Note: the PDK is modified. The flow below ran on IHP SG13G2 with a modified .lib file, in which the cells' delays, pin capacitances and power were randomly rescaled. The results are therefore not those of the original IHP SG13G2. The other PDK files (.lef, .gds, wire RC) are unchanged.

<file path="config.mk">
export PLATFORM = ihp-sg13g2
export DESIGN_NAME = uart_rx_vote_sampler
export DESIGN_NICKNAME = d
export VERILOG_FILES = /design/src/rtl/uart_rx_vote_sampler.sv
export SDC_FILE = /design/constraint.sdc
export NUM_CORES = 1
export LEC_CHECK = 0
export CORE_MARGIN = 22
export CORE_UTILIZATION = 55
export CTS_CLUSTER_DIAMETER = 60
export CTS_CLUSTER_SIZE = 6
export DETAILED_ROUTE_END_ITERATION = 7
export DONT_BUFFER_PORTS = 1
export LIB_FILES = /design/modified/sg13g2_stdcell_typ_1p20V_25C.lib
export PLACE_DENSITY = 0.72
export SLEW_MARGIN = 10
export SYNTH_ARGS = -nofsm -noshare
export SYNTH_HDL_FRONTEND = slang
export SYNTH_SLANG_ARGS = --single-unit
</file>
<file path="constraint.sdc">
create_clock -name clk -period 6.6 [get_ports clk]
set_clock_uncertainty 0.2 [all_clocks]
set_input_delay 0.99 -clock clk [delete_from_list [all_inputs] [get_ports clk]]
set_output_delay 0.99 -clock clk [all_outputs]
set_load 0.05 [all_outputs]
</file>
<file path="src/rtl/uart_rx_vote_sampler.sv">
// ---------------------------------------------------------------------------
// uart_rx_vote_sampler
//
// Oversampling data sampler for the UART receiver. A local edge counter is
// realigned by bit_start and otherwise wraps every Prescale clocks. Around
// the bit midpoint NUM_SAMPLES consecutive oversamples of RX_IN are
// collected. One clock after the last sample the collected ones are
// majority-voted into sampled_bit. noise_flag reports whether the samples
// disagreed.
//
// Parameters
//   PRESCALE_W   width of Prescale and of the edge counter
//   NUM_SAMPLES  samples per bit, odd, 1..7
//
// Ports
//   clk           system clock (RX domain)
//   reset         asynchronous active-low reset
//   samp_en       sampler enable; low flushes the counter and accumulator
//   bit_start     1-cycle strobe, edge counter restarts at 0 next cycle
//   Prescale      clocks per bit (even)
//   RX_IN         synchronised serial input
//   edge_cnt      current edge count within the bit
//   bit_done      1-cycle pulse the cycle after the last edge of a bit
//   sampled_bit   registered majority vote of the last completed bit
//   samp_valid    1-cycle pulse when sampled_bit/noise_flag were updated
//   noise_flag    samples of the last voted bit were not unanimous
//   prescale_err  Prescale cannot hold the sample window for NUM_SAMPLES
// ---------------------------------------------------------------------------
module uart_rx_vote_sampler #(
    parameter int PRESCALE_W  = 6,
    parameter int NUM_SAMPLES = 3
) (
    input  logic                  clk,
    input  logic                  reset,
    input  logic                  samp_en,
    input  logic                  bit_start,
    input  logic [PRESCALE_W-1:0] Prescale,
    input  logic                  RX_IN,
    output logic [PRESCALE_W-1:0] edge_cnt,
    output logic                  bit_done,
    output logic                  sampled_bit,
    output logic                  samp_valid,
    output logic                  noise_flag,
    output logic                  prescale_err
);

    localparam int HALF = (NUM_SAMPLES - 1) / 2;
    // One extra bit keeps midpoint/window arithmetic free of wrap-around.
    localparam int XW = PRESCALE_W + 1;
    localparam logic [XW-1:0] HALF_X = XW'(HALF);
    localparam logic [2:0]    HALF_3 = 3'(HALF);
    localparam logic [2:0]    NUM_3  = 3'(NUM_SAMPLES);

    logic [PRESCALE_W-1:0] cnt_q;
    logic [2:0]            ones_q;
    logic [2:0]            taken_q;

    logic [XW-1:0] presc_x;
    logic [XW-1:0] cnt_x;
    logic [XW-1:0] mid_edge;
    logic [XW-1:0] last_samp_edge;
    logic [XW-1:0] vote_edge;
    logic [XW-1:0] last_edge;

    logic sample_edge;
    logic at_vote_edge;
    logic at_last_edge;
    logic counter_wrap;
    logic run;
    logic do_sample;
    logic do_vote;
    logic vote_ok;

    assign edge_cnt = cnt_q;

    // Window geometry derived from the live Prescale value, so a change
    // takes effect on the very next compare. When Prescale is too small
    // the midpoint may underflow, but prescale_err is then already set
    // and gates all sampling and voting.
    always_comb begin
        presc_x        = {1'b0, Prescale};
        cnt_x          = {1'b0, cnt_q};
        mid_edge       = (presc_x >> 1) - XW'(1);
        last_samp_edge = mid_edge + HALF_X;
        vote_edge      = last_samp_edge + XW'(1);
        last_edge      = presc_x - XW'(1);

        prescale_err   = (presc_x < XW'(4)) || Prescale[0] ||
                         (mid_edge < HALF_X) || (vote_edge > last_edge);

        // cnt >= mid-HALF is written as cnt+HALF >= mid to avoid underflow.
        sample_edge    = ((cnt_x + HALF_X) >= mid_edge) &&
                         (cnt_x <= last_samp_edge);
        at_vote_edge   = (cnt_x == vote_edge);
        at_last_edge   = (cnt_x == last_edge);
        // >= rather than == so that a Prescale drop mid-bit still wraps.
        counter_wrap   = (cnt_x >= last_edge);
    end

    // bit_start outranks every counter and accumulator action.
    assign run       = samp_en && !bit_start;
    assign do_sample = run && !prescale_err && sample_edge;
    assign do_vote   = run && !prescale_err && at_vote_edge;
    // A vote is only published if the whole window was seen for this bit.
    // A window cut short by a Prescale change is therefore dropped.
    assign vote_ok   = do_vote && (taken_q == NUM_3);

    // Edge counter: cleared when idle or realigned, else wraps per bit.
    always_ff @(posedge clk or negedge reset) begin
        if (!reset) begin
            cnt_q <= '0;
        end else if (!run) begin
            cnt_q <= '0;
        end else if (counter_wrap) begin
            cnt_q <= '0;
        end else begin
            cnt_q <= cnt_q + PRESCALE_W'(1);
        end
    end

    // Accumulator: ones seen and samples taken in the current window.
    always_ff @(posedge clk or negedge reset) begin
        if (!reset) begin
            ones_q  <= '0;
            taken_q <= '0;
        end else if (!run || do_vote) begin
            ones_q  <= '0;
            taken_q <= '0;
        end else if (do_sample) begin
            ones_q  <= ones_q + {2'b00, RX_IN};
            taken_q <= taken_q + 3'd1;
        end
    end

    // Vote result. sampled_bit and noise_flag hold between votes and
    // across samp_en=0, only reset clears them.
    always_ff @(posedge clk or negedge reset) begin
        if (!reset) begin
            sampled_bit <= 1'b0;
            noise_flag  <= 1'b0;
            samp_valid  <= 1'b0;
        end else begin
            samp_valid <= vote_ok;
            if (vote_ok) begin
                sampled_bit <= (ones_q > HALF_3);
                noise_flag  <= (ones_q != 3'd0) && (ones_q != NUM_3);
            end
        end
    end

    // End-of-bit pulse, suppressed by a same-cycle bit_start or samp_en=0.
    always_ff @(posedge clk or negedge reset) begin
        if (!reset) begin
            bit_done <= 1'b0;
        end else begin
            bit_done <= run && at_last_edge;
        end
    end

endmodule

</file>
<file path="ihp-sg13g2_excerpts/config.mk">
# Excerpt of ihp-sg13g2/config.mk
# The design's config.mk overrides what is set with ?=.
export DONT_USE_CELLS += \
sg13g2_lgcp_1 \
sg13g2_sighold \
sg13g2_slgcp_1 \
sg13g2_dfrbp_2
export MIN_ROUTING_LAYER    ?= Metal2
export MAX_ROUTING_LAYER    ?= Metal5
</file>
<file path="ihp-sg13g2_excerpts/tech.lef">
# Excerpt of ihp-sg13g2/lef/sg13g2_tech.lef
LAYER Metal1
  TYPE ROUTING ;
  DIRECTION HORIZONTAL ;
  PITCH 0.42 ;
  WIDTH 0.16 ;
END Metal1
LAYER Metal2
  TYPE ROUTING ;
  DIRECTION VERTICAL ;
  PITCH 0.48 ;
  WIDTH 0.20 ;
END Metal2
LAYER Metal3
  TYPE ROUTING ;
  DIRECTION HORIZONTAL ;
  PITCH 0.42 ;
  WIDTH 0.20 ;
END Metal3
LAYER Metal4
  TYPE ROUTING ;
  DIRECTION VERTICAL ;
  PITCH 0.48 ;
  WIDTH 0.20 ;
END Metal4
LAYER Metal5
  TYPE ROUTING ;
  DIRECTION HORIZONTAL ;
  PITCH 0.42 ;
  WIDTH 0.20 ;
END Metal5
# Excerpt of ihp-sg13g2/lef/sg13g2_stdcell.lef
SITE CoreSite
  CLASS CORE ;
  SIZE 0.48 BY 3.78 ;
END CoreSite
</file>
<file path="ihp-sg13g2_excerpts/setRC.tcl">
# Excerpt of ihp-sg13g2/setRC.tcl
# Resistance in kohm and capacitance in pF, per um of wire. Final timing uses extracted values instead.
set_layer_rc -layer Metal2 -resistance 2.53519E-03 -capacitance 1.69121E-04
set_layer_rc -layer Metal3 -resistance 1.54329E-03 -capacitance 1.82832E-04
set_layer_rc -layer Metal4 -resistance 6.31424E-04 -capacitance 1.66454E-04
set_layer_rc -layer Metal5 -resistance 6.84051E-04 -capacitance 8.57431E-05
set_wire_rc -signal -resistance 2.07259E-03 -capacitance 1.73072E-04
set_wire_rc -clock -resistance 2.48603E-03 -capacitance 1.44812E-04
</file>
<file path="ihp-sg13g2_excerpts/modified/cells.lib">
/* modified .lib (not the original values) */
/* An excerpt, not the whole library; the values are the modified ones that the flow read. It holds,
   for a selection of cell families, the type with the most total area after synthesis of run 1. It
   also covers part of the worst setup path after synthesis of run 1. Some of that path's arcs have
   their delay table, with only the index points near the path's slews and loads. The other tables
   are samples, cut to their first index points. Other cells, attributes and tables are omitted. */
/* /design/modified/sg13g2_stdcell_typ_1p20V_25C.lib (modified) */
library (sg13g2_stdcell_typ_1p20V_25C) {
  delay_model : table_lookup;
  capacitive_load_unit (1,pf);
  leakage_power_unit : "1pW";
  time_unit : "1ns";
  voltage_unit : "1V";
  nom_voltage : 1.2;
  power_lut_template (POWER_7x7ds1) {
    variable_1 : input_transition_time;
    variable_2 : total_output_net_capacitance;
  }
  lu_table_template (TIMING_DELAY_7x7ds1) {
    variable_1 : input_net_transition;
    variable_2 : total_output_net_capacitance;
  }
  power_lut_template (passive_POWER_7x1ds1) {
    variable_1 : input_transition_time;
  }
  cell (sg13g2_a21oi_1) {
    area : 9.072;
    cell_leakage_power : 48.0803;
    pin (Y) {
      direction : "output";
      function : "!((A1*A2)+B1)";
      timing () {
        related_pin : "A2";
        timing_sense : negative_unate;
        timing_type : combinational;
        cell_rise (TIMING_DELAY_7x7ds1) {
          index_1 ("0.0186, 0.0966, 0.174");
          index_2 ("0.0234, 0.039");
          values ( \
            "0.268489, 0.398589", \
            "0.316277, 0.44658", \
            "0.356365, 0.487922" \
          );
        }
      }
    }
    pin (A1) {
      direction : "input";
      capacitance : 0.00319476;
      rise_capacitance : 0.00316508;
      fall_capacitance : 0.00322444;
    }
    pin (A2) {
      direction : "input";
      capacitance : 0.00323246;
      rise_capacitance : 0.00328157;
      fall_capacitance : 0.00318335;
    }
    pin (B1) {
      direction : "input";
      capacitance : 0.00305099;
      rise_capacitance : 0.00312573;
      fall_capacitance : 0.00297626;
    }
  }
  cell (sg13g2_and2_1) {
    area : 9.072;
    cell_leakage_power : 50.9157;
    pin (X) {
      direction : "output";
      function : "(A*B)";
    }
    pin (A) {
      direction : "input";
      capacitance : 0.00284767;
      rise_capacitance : 0.00284969;
      fall_capacitance : 0.00284563;
    }
    pin (B) {
      direction : "input";
      capacitance : 0.00284045;
      rise_capacitance : 0.00290024;
      fall_capacitance : 0.00278067;
    }
  }
  cell (sg13g2_and4_1) {
    area : 14.5152;
    pin (X) {
      direction : "output";
      function : "(A*B*C*D)";
      timing () {
        related_pin : "D";
        timing_sense : positive_unate;
        timing_type : combinational;
        cell_fall (TIMING_DELAY_7x7ds1) {
          index_1 ("0.0966, 0.174, 0.3294");
          index_2 ("0.001, 0.0234");
          values ( \
            "0.218159, 0.33203", \
            "0.27144, 0.388053", \
            "0.350652, 0.472536" \
          );
        }
      }
    }
    pin (A) {
      direction : "input";
      capacitance : 0.00265414;
      rise_capacitance : 0.00263917;
      fall_capacitance : 0.00266912;
    }
    pin (B) {
      direction : "input";
      capacitance : 0.00279528;
      rise_capacitance : 0.00283389;
      fall_capacitance : 0.00275667;
    }
    pin (C) {
      direction : "input";
      capacitance : 0.00279013;
      rise_capacitance : 0.00283917;
      fall_capacitance : 0.0027411;
    }
    pin (D) {
      direction : "input";
      capacitance : 0.00279905;
      rise_capacitance : 0.00285865;
      fall_capacitance : 0.00273943;
    }
  }
  cell (sg13g2_buf_8) {
    area : 23.5872;
    cell_leakage_power : 304.784;
    pin (X) {
      direction : "output";
      function : "A";
      timing () {
        related_pin : "A";
        timing_sense : positive_unate;
        timing_type : combinational;
        cell_rise (TIMING_DELAY_7x7ds1) {
          index_1 ("0.0186, 0.0966, 0.174");
          index_2 ("0.001, 0.1872");
          values ( \
            "0.079336, 0.18277", \
            "0.133023, 0.238127", \
            "0.167952, 0.275844" \
          );
        }
      }
    }
    pin (A) {
      direction : "input";
      capacitance : 0.0115638;
      rise_capacitance : 0.0117569;
      fall_capacitance : 0.0113707;
    }
  }
  cell (sg13g2_dfrbpq_1) {
    area : 48.9888;
    cell_leakage_power : 224.627;
    pin (Q) {
      direction : "output";
      function : "IQ";
      timing () {
        related_pin : "CLK";
        timing_sense : non_unate;
        timing_type : rising_edge;
        cell_rise (TIMING_DELAY_7x7ds1) {
          index_1 ("0.0186, 0.0966, 0.174");
          index_2 ("0.001, 0.0234, 0.039");
          values ( \
            "0.267294, 0.378861, 0.452931", \
            "0.33154, 0.44409, 0.518359", \
            "0.375434, 0.487777, 0.562027" \
          );
        }
      }
    }
    pin (CLK) {
      direction : "input";
      capacitance : 0.00368367;
      rise_capacitance : 0.00394924;
      fall_capacitance : 0.00337385;
      internal_power () {
        rise_power (passive_POWER_7x1ds1) {
          index_1 ("0.0186, 0.0966, 0.174");
          values ( \
            "0.010384, 0.0100209, 0.0100457" \
          );
        }
      }
    }
    pin (D) {
      direction : "input";
      capacitance : 0.00188809;
      rise_capacitance : 0.00187467;
      fall_capacitance : 0.00190153;
    }
    pin (RESET_B) {
      direction : "input";
      capacitance : 0.00676526;
      rise_capacitance : 0.00677846;
      fall_capacitance : 0.00675425;
    }
    ff (IQ,IQN) {
      clear : "RESET_B'";
      clocked_on : "CLK";
      next_state : "D";
    }
  }
  cell (sg13g2_inv_1) {
    area : 5.4432;
    cell_leakage_power : 30.2415;
    pin (Y) {
      direction : "output";
      function : "!(A)";
      timing () {
        related_pin : "A";
        timing_sense : negative_unate;
        timing_type : combinational;
        cell_rise (TIMING_DELAY_7x7ds1) {
          index_1 ("0.0186, 0.0966");
          index_2 ("0.001, 0.0234, 0.039");
          values ( \
            "0.027968, 0.11546, 0.174266", \
            "0.0541734, 0.173235, 0.234385" \
          );
        }
      }
    }
    pin (A) {
      direction : "input";
      capacitance : 0.00309685;
      rise_capacitance : 0.00315274;
      fall_capacitance : 0.00304097;
    }
  }
  cell (sg13g2_mux2_1) {
    area : 18.144;
    cell_leakage_power : 125.633;
    pin (X) {
      direction : "output";
      function : "(!S*A0)+(S*A1)";
      timing () {
        related_pin : "A0";
        timing_sense : positive_unate;
        timing_type : combinational;
        cell_rise (TIMING_DELAY_7x7ds1) {
          index_1 ("0.0966, 0.174");
          index_2 ("0.001, 0.0234");
          values ( \
            "0.208528, 0.337729", \
            "0.252534, 0.383361" \
          );
        }
      }
    }
    pin (A0) {
      direction : "input";
      capacitance : 0.00305861;
      rise_capacitance : 0.00310531;
      fall_capacitance : 0.00301189;
    }
    pin (A1) {
      direction : "input";
      capacitance : 0.00317307;
      rise_capacitance : 0.00321959;
      fall_capacitance : 0.00312655;
    }
    pin (S) {
      direction : "input";
      capacitance : 0.00555534;
      rise_capacitance : 0.00560625;
      fall_capacitance : 0.00550443;
    }
  }
  cell (sg13g2_nand3_1) {
    area : 9.072;
    cell_leakage_power : 34.0021;
    pin (Y) {
      direction : "output";
      function : "!(A*B*C)";
      timing () {
        related_pin : "A";
        timing_sense : negative_unate;
        timing_type : combinational;
        cell_rise (TIMING_DELAY_7x7ds1) {
          index_1 ("0.0186, 0.0966");
          index_2 ("0.001, 0.0234, 0.039");
          values ( \
            "0.0463697, 0.161791, 0.240053", \
            "0.0892225, 0.239586, 0.320365" \
          );
        }
      }
    }
    pin (A) {
      direction : "input";
      capacitance : 0.00397408;
      rise_capacitance : 0.00402372;
      fall_capacitance : 0.00392444;
    }
    pin (B) {
      direction : "input";
      capacitance : 0.0041531;
      rise_capacitance : 0.00429858;
      fall_capacitance : 0.00400762;
    }
    pin (C) {
      direction : "input";
      capacitance : 0.00411125;
      rise_capacitance : 0.00427835;
      fall_capacitance : 0.00394416;
    }
  }
  cell (sg13g2_nor2_1) {
    area : 7.2576;
    pin (Y) {
      direction : "output";
      function : "!(A+B)";
      timing () {
        related_pin : "B";
        timing_sense : negative_unate;
        timing_type : combinational;
        cell_fall (TIMING_DELAY_7x7ds1) {
          index_1 ("0.174, 0.3294");
          index_2 ("0.001, 0.0234");
          values ( \
            "0.0987239, 0.279024", \
            "0.124653, 0.372062" \
          );
        }
      }
    }
    pin (A) {
      direction : "input";
      capacitance : 0.00343597;
      rise_capacitance : 0.00340376;
      fall_capacitance : 0.00346817;
    }
    pin (B) {
      direction : "input";
      capacitance : 0.00329854;
      rise_capacitance : 0.00338183;
      fall_capacitance : 0.00321523;
    }
  }
  cell (sg13g2_nor2b_1) {
    area : 9.072;
    cell_leakage_power : 63.8264;
    pin (Y) {
      direction : "output";
      function : "!(A+!B_N)";
      timing () {
        related_pin : "B_N";
        timing_sense : positive_unate;
        timing_type : combinational;
        cell_rise (TIMING_DELAY_7x7ds1) {
          index_1 ("0.3294, 0.6408");
          index_2 ("0.001, 0.0234");
          values ( \
            "0.285365, 0.525249", \
            "0.361417, 0.606949" \
          );
        }
      }
    }
    pin (A) {
      direction : "input";
      capacitance : 0.00330353;
      rise_capacitance : 0.00338704;
      fall_capacitance : 0.00322003;
    }
    pin (B_N) {
      direction : "input";
      capacitance : 0.0025605;
      rise_capacitance : 0.00259463;
      fall_capacitance : 0.00252639;
    }
  }
  cell (sg13g2_nor4_1) {
    area : 10.8864;
    pin (Y) {
      direction : "output";
      function : "!(A+B+C+D)";
      timing () {
        related_pin : "A";
        timing_sense : negative_unate;
        timing_type : combinational;
        cell_rise (TIMING_DELAY_7x7ds1) {
          index_1 ("0.0186, 0.0966");
          index_2 ("0.001, 0.0234");
          values ( \
            "0.209725, 0.69251", \
            "0.255501, 0.739698" \
          );
        }
      }
    }
    pin (A) {
      direction : "input";
      capacitance : 0.00337503;
      rise_capacitance : 0.00333621;
      fall_capacitance : 0.00341383;
    }
    pin (B) {
      direction : "input";
      capacitance : 0.00339339;
      rise_capacitance : 0.00338307;
      fall_capacitance : 0.0034037;
    }
    pin (C) {
      direction : "input";
      capacitance : 0.00335873;
      rise_capacitance : 0.00337437;
      fall_capacitance : 0.00334308;
    }
    pin (D) {
      direction : "input";
      capacitance : 0.00320083;
      rise_capacitance : 0.00330464;
      fall_capacitance : 0.00309702;
    }
  }
  cell (sg13g2_o21ai_1) {
    area : 9.072;
    cell_leakage_power : 48.1232;
    pin (Y) {
      direction : "output";
      function : "!((A1+A2)*B1)";
      timing () {
        related_pin : "A1";
        timing_sense : negative_unate;
        timing_type : combinational;
        cell_rise (TIMING_DELAY_7x7ds1) {
          index_1 ("0.0186, 0.0966");
          index_2 ("0.001, 0.0234");
          values ( \
            "0.0675099, 0.225863", \
            "0.0963018, 0.258592" \
          );
        }
      }
      internal_power () {
        related_pin : "B1";
        rise_power (POWER_7x7ds1) {
          index_1 ("0.0186, 0.0966, 0.174");
          index_2 ("0.001, 0.0234, 0.039");
          values ( \
            "0.00141543, 0.00184466, 0.00183829", \
            "0.00128725, 0.0016474, 0.00167997", \
            "0.00141118, 0.0015265, 0.00164046" \
          );
        }
      }
    }
    pin (A1) {
      direction : "input";
      capacitance : 0.00364127;
      rise_capacitance : 0.00374131;
      fall_capacitance : 0.00354123;
    }
    pin (A2) {
      direction : "input";
      capacitance : 0.00360785;
      rise_capacitance : 0.00380974;
      fall_capacitance : 0.00340595;
    }
    pin (B1) {
      direction : "input";
      capacitance : 0.0034664;
      rise_capacitance : 0.00356359;
      fall_capacitance : 0.00336921;
    }
  }
  cell (sg13g2_or2_1) {
    area : 9.072;
    cell_leakage_power : 48.2559;
    pin (X) {
      direction : "output";
      function : "(A+B)";
      timing () {
        related_pin : "B";
        timing_sense : positive_unate;
        timing_type : combinational;
        cell_rise (TIMING_DELAY_7x7ds1) {
          index_1 ("0.174, 0.3294, 0.6408");
          index_2 ("0.039, 0.0648");
          values ( \
            "0.312123, 0.414207", \
            "0.359149, 0.460985", \
            "0.427591, 0.528798" \
          );
        }
      }
    }
    pin (A) {
      direction : "input";
      capacitance : 0.00353031;
      rise_capacitance : 0.0035168;
      fall_capacitance : 0.00354381;
    }
    pin (B) {
      direction : "input";
      capacitance : 0.00328488;
      rise_capacitance : 0.00335901;
      fall_capacitance : 0.00321074;
    }
  }
  cell (sg13g2_xnor2_1) {
    area : 14.5152;
    cell_leakage_power : 81.8021;
    pin (Y) {
      direction : "output";
      function : "!(A^B)";
      timing () {
        related_pin : "A";
        timing_sense : non_unate;
        timing_type : combinational;
        cell_rise (TIMING_DELAY_7x7ds1) {
          index_1 ("0.0186, 0.0966");
          index_2 ("0.001, 0.0234, 0.039");
          values ( \
            "0.0679951, 0.233019, 0.345434", \
            "0.102422, 0.273229, 0.386099" \
          );
        }
      }
      internal_power () {
        related_pin : "B";
        rise_power (POWER_7x7ds1) {
          index_1 ("0.0186, 0.0966, 0.174");
          index_2 ("0.001, 0.0234, 0.039");
          values ( \
            "0.00540917, 0.00538669, 0.00526397", \
            "0.00517988, 0.00528708, 0.00526103", \
            "0.00518367, 0.00529656, 0.00525917" \
          );
        }
      }
    }
    pin (A) {
      direction : "input";
      capacitance : 0.00607153;
      rise_capacitance : 0.00610738;
      fall_capacitance : 0.00603569;
    }
    pin (B) {
      direction : "input";
      capacitance : 0.00549537;
      rise_capacitance : 0.00551838;
      fall_capacitance : 0.00547237;
    }
  }
}
</file>
# results with the modified .lib
; ---- Use of the excerpt's cells after synthesis of run 1
[synth_cells_by_type]
columns = cell_type, n, total_area_um2
row1 = dfrbpq_1, 16, 783.8
row2 = o21ai_1, 16, 145.2
row3 = xnor2_1, 9, 130.6
row4 = mux2_1, 6, 108.9
row5 = and2_1, 11, 99.8
row6 = nand3_1, 10, 90.7
row7 = nor2b_1, 9, 81.6
row8 = a21oi_1, 8, 72.6
row9 = nor2_1, 9, 65.3
row10 = inv_1, 11, 59.9
row11 = and4_1, 4, 58.1
row12 = buf_8, 2, 47.2
row13 = nor4_1, 4, 43.5
row14 = or2_1, 2, 18.1
row15 = other types (19), 65, 718.3
row16 = all cells, 182, 2523.6

; ---- Slew, load and delay along the worst setup path after synthesis of run 1
; OpenSTA, ideal clock, no wires.
[synth_path_start]
path_kind = input -> register
port_arrival_ns = 0.9900
[synth_path_arcs]
columns = cell_type, pins, edge_in_out, input_transition_ns, fanout, output_load_pF, arc_delay_ns
row1 = nor4_1, A to Y, fall to rise, 0.0000, 1, 0.0034, 0.2496
row2 = or2_1, B to X, rise to rise, 0.2148, 2, 0.0534, 0.3813
row3 = nor2_1, B to Y, rise to fall, 0.3202, 2, 0.0067, 0.1849
row4 = and4_1, D to X, fall to fall, 0.1416, 2, 0.0059, 0.2745
row5 = a21oi_1, A2 to Y, fall to rise, 0.0687, 10, 0.0281, 0.3383
row6 = nor2b_1, B_N to Y, rise to rise, 0.3783, 1, 0.0031, 0.3199
row7 = mux2_1, A0 to X, rise to rise, 0.1114, 1, 0.0019, 0.2220
[synth_capture]
t_arrival_ns = 2.9605
required_ns = 6.1826
setup_slack_ns = 3.2221

# results with the modified .lib
==> results of run 1 <==
layout by cell type, fill, tap and decap left out, drive strengths merged:
cell type,instances
or3,1
nand2,11
nor3,8
or2,2
buf,12
and2,11
xor2,5
a21o,2
nor2b,9
nand4,7
dfrbpq,16
nor4,5
nand3,10
mux2,7
inv,11
nor2,10
and3,1
nand2b,9
o21ai,16
a22oi,5
xnor2,9
and4,4
a21oi,8
nand3b,3
a221oi,3
cells by family (layout without fill, tap and decap cells):
group                     after synthesis  in the layout  synth area share, %
and+or+nand+nor                        91             91                 35.0
AOI/OAI and AO/OA                      34             34                 13.5
DFF                                    16             16                 31.1
xor gates and xnor gates               14             14                 8.05
muxes                                   7              7                 5.10
buffers and inverters                  20             23                 7.26
per-layer routing:
metal	routed length [um]	up-vias	part of all wire (%)
Metal5	0	-	0
Metal2	2380	557	52
Metal1	-	662	-
Metal3	2070	30	45
Metal4	130	0	2.8
cell type report:
cell class	instances	area [sq um]
inverter	11	59.9
multi-input combinational	146	1560
sequential	16	784
clock buffer	5	45.4
timing repair buffer	7	50.8
fill	249	1820
critical path: cells and delay by family (launching register included):
kind | cells | cell delay, ns
AO/OA/AOI/OAI | 2 | 0.90
buffers and inverters | 2 | 0.68
flip-flops | 1 | 0.67
multiplexers | 1 | 0.39
AND/OR/NAND/NOR | 4 | 1.19
power by group through the flow:
stage | combinational, mW | sequential (mW) | clock [mW]
6_report | 0.0191 | 0.123 | 0.0357
5_1_grt | 0.0211 | 0.122 | 0.0392
4_1_cts | 0.0188 | 0.122 | 0.0369
3_5_place_dp | 0.0187 | 0.125 | 0
3_3_place_gp | 0.0183 | 0.125 | 0
2_1_floorplan | 0.0183 | 0.125 | 0
registers in the layout, summed over array words and instances (netlist names):
signal	count
bit_done	1
edge_cnt	6
noise_flag	1
ones_q	3
samp_valid	1
sampled_bit	1
taken_q	3
worst paths after layout:
kind / startpoint / to / cells after the start
max: edge_cnt[1]$_DFF_PN0_ / ones_q[0]$_DFFE_PN0P_ / 9
min: ones_q[2]$_DFFE_PN0P_ / sampled_bit$_DFFE_PN0P_ / 2
max reg2reg: edge_cnt[1]$_DFF_PN0_ / ones_q[0]$_DFFE_PN0P_ / 9
min reg2reg: ones_q[2]$_DFFE_PN0P_ / sampled_bit$_DFFE_PN0P_ / 2
max in group asynchronous: reset / samp_valid$_DFF_PN0_ / 0
min in group asynchronous: reset / taken_q[0]$_DFFE_PN0P_ / 0
per-stage QoR:
step | utilization, % | hold slack (ns) | instances
floorplan | - | 0.313 | 182
global placement | 56.8 | 0.343 | 180
detailed placement | 56.8 | 0.375 | 180
CTS | 57.8 | 0.417 | 185
global route | 57.8 | 0.447 | 185
finish | 57.8 | 0.412 | 185
==> impl_metrics.csv, run 1 <==
group,metric,value,unit
timing,fmax,237,MHz
synthesis,synth_area_per_cell,13.9,sq um
timing,period_needed,4.22,ns
power,total_leakage_power,55.5,nW
power,switchingPower,0.0365,mW
run,maxCapViolCount,0,
route,totalWireLength,4580,um
clocking,cts_tree,"built",
power,p_int,0.141,mW
synthesis,yosysSeqAreaShare,31.1,%
synthesis,yosysWarnings,1,
route,avgRoutedWirePerCell,24.8,um
clocking,htree_levels,2,
timing,rsz0062_at_grt,"no",
power,power.clock.fraction,20.1,%
clocking,clk_pin_slew_worst_paths,0.08,ns
place,gp_congestion,0.480,
route,first_pass_iters,4,
clocking,tritoncts.num_buffers,5,
worst_setup_path,cp_cell_sequence,"buf_1 > buf_1 > nand2_1 > nor2b_1 > a221oi_1 > nand3_1 > a221oi_1 > nand4_1 > mux2_1",
clocking,cts_root_buf,"buf_2",
synthesis,ys_top_cells_by_area,"dfrbpq_1 (31%), o21ai_1 (5.8%), xnor2_1 (5.2%), mux2_1 (4.3%), and2_1 (4.0%)",
floorplan,nWellTaps,0,
worst_setup_path,reg2reg_slack,2.38,ns
route,antenna_left,0,
power,pwr_density_cell,71.1,nW/um^2
worst_setup_path,cp.arrival,4.09,ns
power,combPwrFrac,10.8,%
timing,drv_fanout,0,
global_routing,busiest_layer,"Metal2",
place,pre_cts_ws,2.47,ns
synthesis,synth_top_area_share,31.1,%
floorplan,num_rows,17,
global_routing,gr-usage-all-layers,5.27,%
floorplan,die_area,12500,sq um
global_routing,gr-usage-metal3,8.49,%
cells_and_area,syn2layout_area_growth,-1.08,%
floorplan,die_w,112,um
synthesis,synth_seq_cells,16,
route,drc,0,
cells_and_area,final_cell_area,2500,sq um
floorplan,die_height,112,um
synthesis,synth_cells,182,
synthesis,synthFlopType,"dfrbpq_1",
global_routing,grtUsagemetal2,13.0,%
worst_setup_path,slowest_stage,"dfrbpq_1",
power,power,0.177,mW
global_routing,gr-total-overflow,0,
global_routing,use_metal4,0.155,%
hold_path,min_path_type,"register to register",
timing,hold_violations,0,
synthesis,synth_cell_type_count,33,
global_routing,grt_max_degree,17,
worst_setup_path,crit_path_end_kind,"register",
route,drt_iter0_drc,79,
route,vias,1249,
clocking,cts_buffer_depth,2,
timing,fin_ws,2.38,ns
floorplan,core-area,4320,sq um
route,vias_per_cell,6.75,
clocking,clk_latency,0.28,ns
cells_and_area,layout.nets,198,
synthesis,syn_nets,193,
worst_setup_path,slowest_delay,0.67,ns
place,port-buffer-count,0,
timing,period_share,63.9,%
floorplan,start_util,58.4,%
timing,slew_headroom,73.5,%
synthesis,synth_top_area_cell,"dfrbpq_1",
clocking,cts_resized,0,
timing,worstMarginPinSlew,0.666,ns
place,hpwl,3640,um
worst_setup_path,required,6.48,ns
power,power_frac_seq,69.1,%
cells_and_area,antennaDiodeCount,0,
worst_setup_path,worstPathMaxFanout,8,
timing,slew_violations,0,
timing,tns,0,ns
worst_setup_path,path_class,"register to register",
global_routing,antenna_found_initial,0,
floorplan,io_pins,22,
power,irDropWorstVdd,375,uV
global_routing,grt_pass1_vias,1194,
synthesis,synth_common_cells,"dfrbpq_1 (16), o21ai_1 (16), and2_1 (11), inv_1 (11)",
synthesis,syn-cell-area,2520,sq um
status,status,"completed",
clocking,cts_sinks,16,
worst_setup_path,start_kind,"register",
clocking,cts_hold_buf,0,
cells_and_area,drive_gt1_share,6.49,%
power,switching_share,20.6,%
clocking,cts_setup_buffers,0,
place,dpl_cell_area,2450,sq um
global_routing,grt_first_pass_wirelength,7430,um
timing,setup_viol,0,
(Power assumes the default switching activity.)
==> inputs of run 2 (changes only) <==
- ABC_AREA: unset -> 1
- PLACE_DENSITY: 0.72 -> 0.75
- clock period: 6.6 -> 3.6 ns (I/O delays scaled with it)
# results with the modified .lib
==> run 2 against run 1 <==
  * Count of clock-buffer cells in the layout did not move
  * Worst hold slack worse by 0.24 ns
  * Sequential power rose by 85%
  * Sequential share of layout area fell by 0.20 points
  * Setup slack worse by 1.8 ns
  * Die area shrank 1.5%
  * Utilization up 0.80 points
  * Combinational power is 120% higher
  * Largest power group unchanged
  * Register-to-register slack worse by 1.8 ns
  * Sequential cell count did not move
==> impl_metrics.csv, run 2 <==
group,metric,value,unit
status,status,"completed",
place,hpwl,3700,um
worst_setup_path,critPathTopFamily,"simple AND/OR/NAND/NOR gates",
synthesis,synth-simple-area-share,28.5,%
route,vias_per_cell,5.89,
hold_path,min_path_type,"input port to asynchronous set/reset pin",
timing,slew_violations,0,
route,drc,0,
global_routing,gr-total-overflow,0,
synthesis,syn_nets,218,
power,combPwrFrac,12.5,%
route,first_pass_iters,4,
floorplan,die_area,12300,sq um
global_routing,antenna_found_initial,0,
synthesis,synth_cell_type_count,23,
synthesis,yosysWarnings,1,
clocking,clk_pin_slew_worst_paths,0.10,ns
timing,slew_headroom,71.9,%
cells_and_area,layout.nets,226,
synthesis,synth_compound_area_share,20.5,%
floorplan,die_height,111,um
synthesis,synth_top_area_cell,"dfrbpq_1",
global_routing,grt_first_pass_wirelength,7740,um
worst_setup_path,cp_cell_sequence,"nand3_1 > nor3_2 > nor2_1 > o21ai_1 > inv_1 > o21ai_1 > inv_2 > o21ai_1 > o21ai_1",
floorplan,start_util,57.4,%
worst_setup_path,crit_path_end_kind,"register",
worst_setup_path,cp.arrival,2.90,ns
synthesis,synth_top_area_share,31.9,%
synthesis,yosysSeqAreaShare,31.9,%
worst_setup_path,critPathBufInv,2,
clocking,cts_tree,"built",
synthesis,synth_seq_cells,16,
timing,fin_ws,0.592,ns
timing,fmax,332,MHz
power,pwr_density_cell,136,nW/um^2
clocking,cts_buffer_depth,2,
floorplan,nWellTaps,0,
timing,rsz0062_at_grt,"no",
synthesis,syn-cell-area,2460,sq um
timing,setup_viol,0,
route,avgRoutedWirePerCell,21.6,um
synthesis,yosysMostFrequentCell,"o21ai_1",
timing,period_needed,3.01,ns
place,port-buffer-count,0,
power,irDropWorstVdd,1390,uV
power,switching_share,23.7,%
synthesis,synth_common_cells,"o21ai_1 (41), inv_1 (34), nor2_1 (25)",
clocking,cts_root_buf,"buf_2",
run,maxCapViolCount,0,
clocking,clk_latency,0.32,ns
route,antenna_left,0,
clocking,cts_resized,0,
synthesis,ys_top_cells_by_area,"dfrbpq_1 (32%), o21ai_1 (15%), xnor2_1 (7.7%), inv_1 (7.5%), nor2_1 (7.4%)",
synthesis,synthFlopType,"dfrbpq_1",
cells_and_area,drive_gt1_share,13.6,%
cells_and_area,largest_reg_flops,6,
synthesis,synth_mux_area_share,0,%
timing,drv_fanout,0,
route,vias,1254,
power,power.clock.fraction,21.0,%
place,dpl_cell_area,2470,sq um
power,total_leakage_power,53.1,nW
route,drt_iter0_drc,55,
timing,worstMarginPinSlew,0.704,ns
route,totalWireLength,4600,um
clocking,tritoncts.num_buffers,5,
place,pre_cts_ws,0.673,ns
place,gp_congestion,0.502,
cells_and_area,final_util,58.6,%
floorplan,num_rows,17,
worst_setup_path,start_kind,"register",
route,wl_metal4,172,um
global_routing,grt_pass1_vias,1277,
worst_setup_path,path_class,"register to register",
clocking,cts_hold_buf,0,
worst_setup_path,slowest_stage,"dfrbpq_1",
power,p_int,0.261,mW
synthesis,synth_cells,207,
clocking,htree_levels,2,
cells_and_area,syn2layout_area_growth,2.14,%
synthesis,synth-xor-area-share,9.44,%
worst_setup_path,worstPathMaxFanout,8,
synthesis,synth_area_per_cell,11.9,sq um
worst_setup_path,slowest_delay,0.82,ns
synthesis,synth_comb_area_leader,"simple AND/OR/NAND/NOR gates",
timing,period_share,83.6,%
cells_and_area,final_cell_area,2510,sq um
global_routing,grt_max_degree,17,
power,power_frac_seq,66.5,%
route,wl_metal2,2400,um
clocking,cts_sinks,16,
cells_and_area,layout_commonest_cell,"o21ai_1",
timing,hold_violations,0,
timing,tns,0,ns
floorplan,io_pins,22,
power,switchingPower,0.0810,mW
cells_and_area,antennaDiodeCount,0,
route,wl_metal3,2030,um
cells_and_area,final_cell_mix,"o21ai_1 (41), inv_1 (34), nor2_1 (25)",
power,power,0.342,mW
worst_setup_path,crit_path_frequent_cell,"o21ai_1",
global_routing,gr-usage-all-layers,5.68,%
floorplan,core-area,4290,sq um
floorplan,die_w,111,um
clocking,cts_setup_buffers,0,
worst_setup_path,required,3.50,ns
==> run 2: per-stage QoR <==
stage               hold WS [ns]  cells
finish                     0.169    213
global route               0.138    213
global placement           0.295    208
detailed placement         0.304    208
CTS                        0.170    213
floorplan                  0.272    207
==> run 2: final timing paths <==
check / from / end / slack (ns) / cells after the start
min reg2reg: taken_q[2]$_DFFE_PN0P_ / taken_q[2]$_DFFE_PN0P_ / 0.34 / 2
max: edge_cnt[0]$_DFF_PN0_ / ones_q[2]$_DFFE_PN0P_ / 0.59 / 9
max reg2reg: edge_cnt[0]$_DFF_PN0_ / ones_q[2]$_DFFE_PN0P_ / 0.59 / 9
max in group asynchronous: reset / taken_q[2]$_DFFE_PN0P_ / 2.97 / 0
min in group clk: taken_q[2]$_DFFE_PN0P_ / taken_q[2]$_DFFE_PN0P_ / 0.34 / 2
min: reset / edge_cnt[5]$_DFF_PN0_ / 0.17 / 0
==> run 2: logic make-up (layout without fill, tap and decap cells) <==
| logic type | count (synthesis) | in the layout |
|---|---|---|
| buf+inv | 40 | 46 |
| compound gates | 53 | 53 |
| flops | 16 | 16 |
| simple gates | 82 | 82 |
| xor+xnor | 16 | 16 |
==> run 2: per-layer routing <==
layer / share of wire, % / up-vias / GRT usage [%]
Metal5: 0 / - / 0
Metal1: - / 677 / -
Metal2: 52 / 543 / 14.4
Metal4: 3.7 / 0 / 0
Metal3: 44 / 34 / 9.02
==> run 2: power groups by stage <==
stage               clock network [mW]  registers (mW)  logic (mW)
floorplan                            0           0.233      0.0344
finish                          0.0718           0.228      0.0428
detailed placement                   0           0.233      0.0419
global route                    0.0802           0.228      0.0482
global placement                     0           0.233      0.0405
CTS                             0.0737           0.228      0.0423
==> run 2: layout make-up <==
cell class | instances | area [sq um]
inverter | 40 | 240
clock buffer | 5 | 45.4
sequential | 16 | 784
timing repair buffer | 1 | 7.26
multi-input combinational | 151 | 1440
fill | 265 | 1770
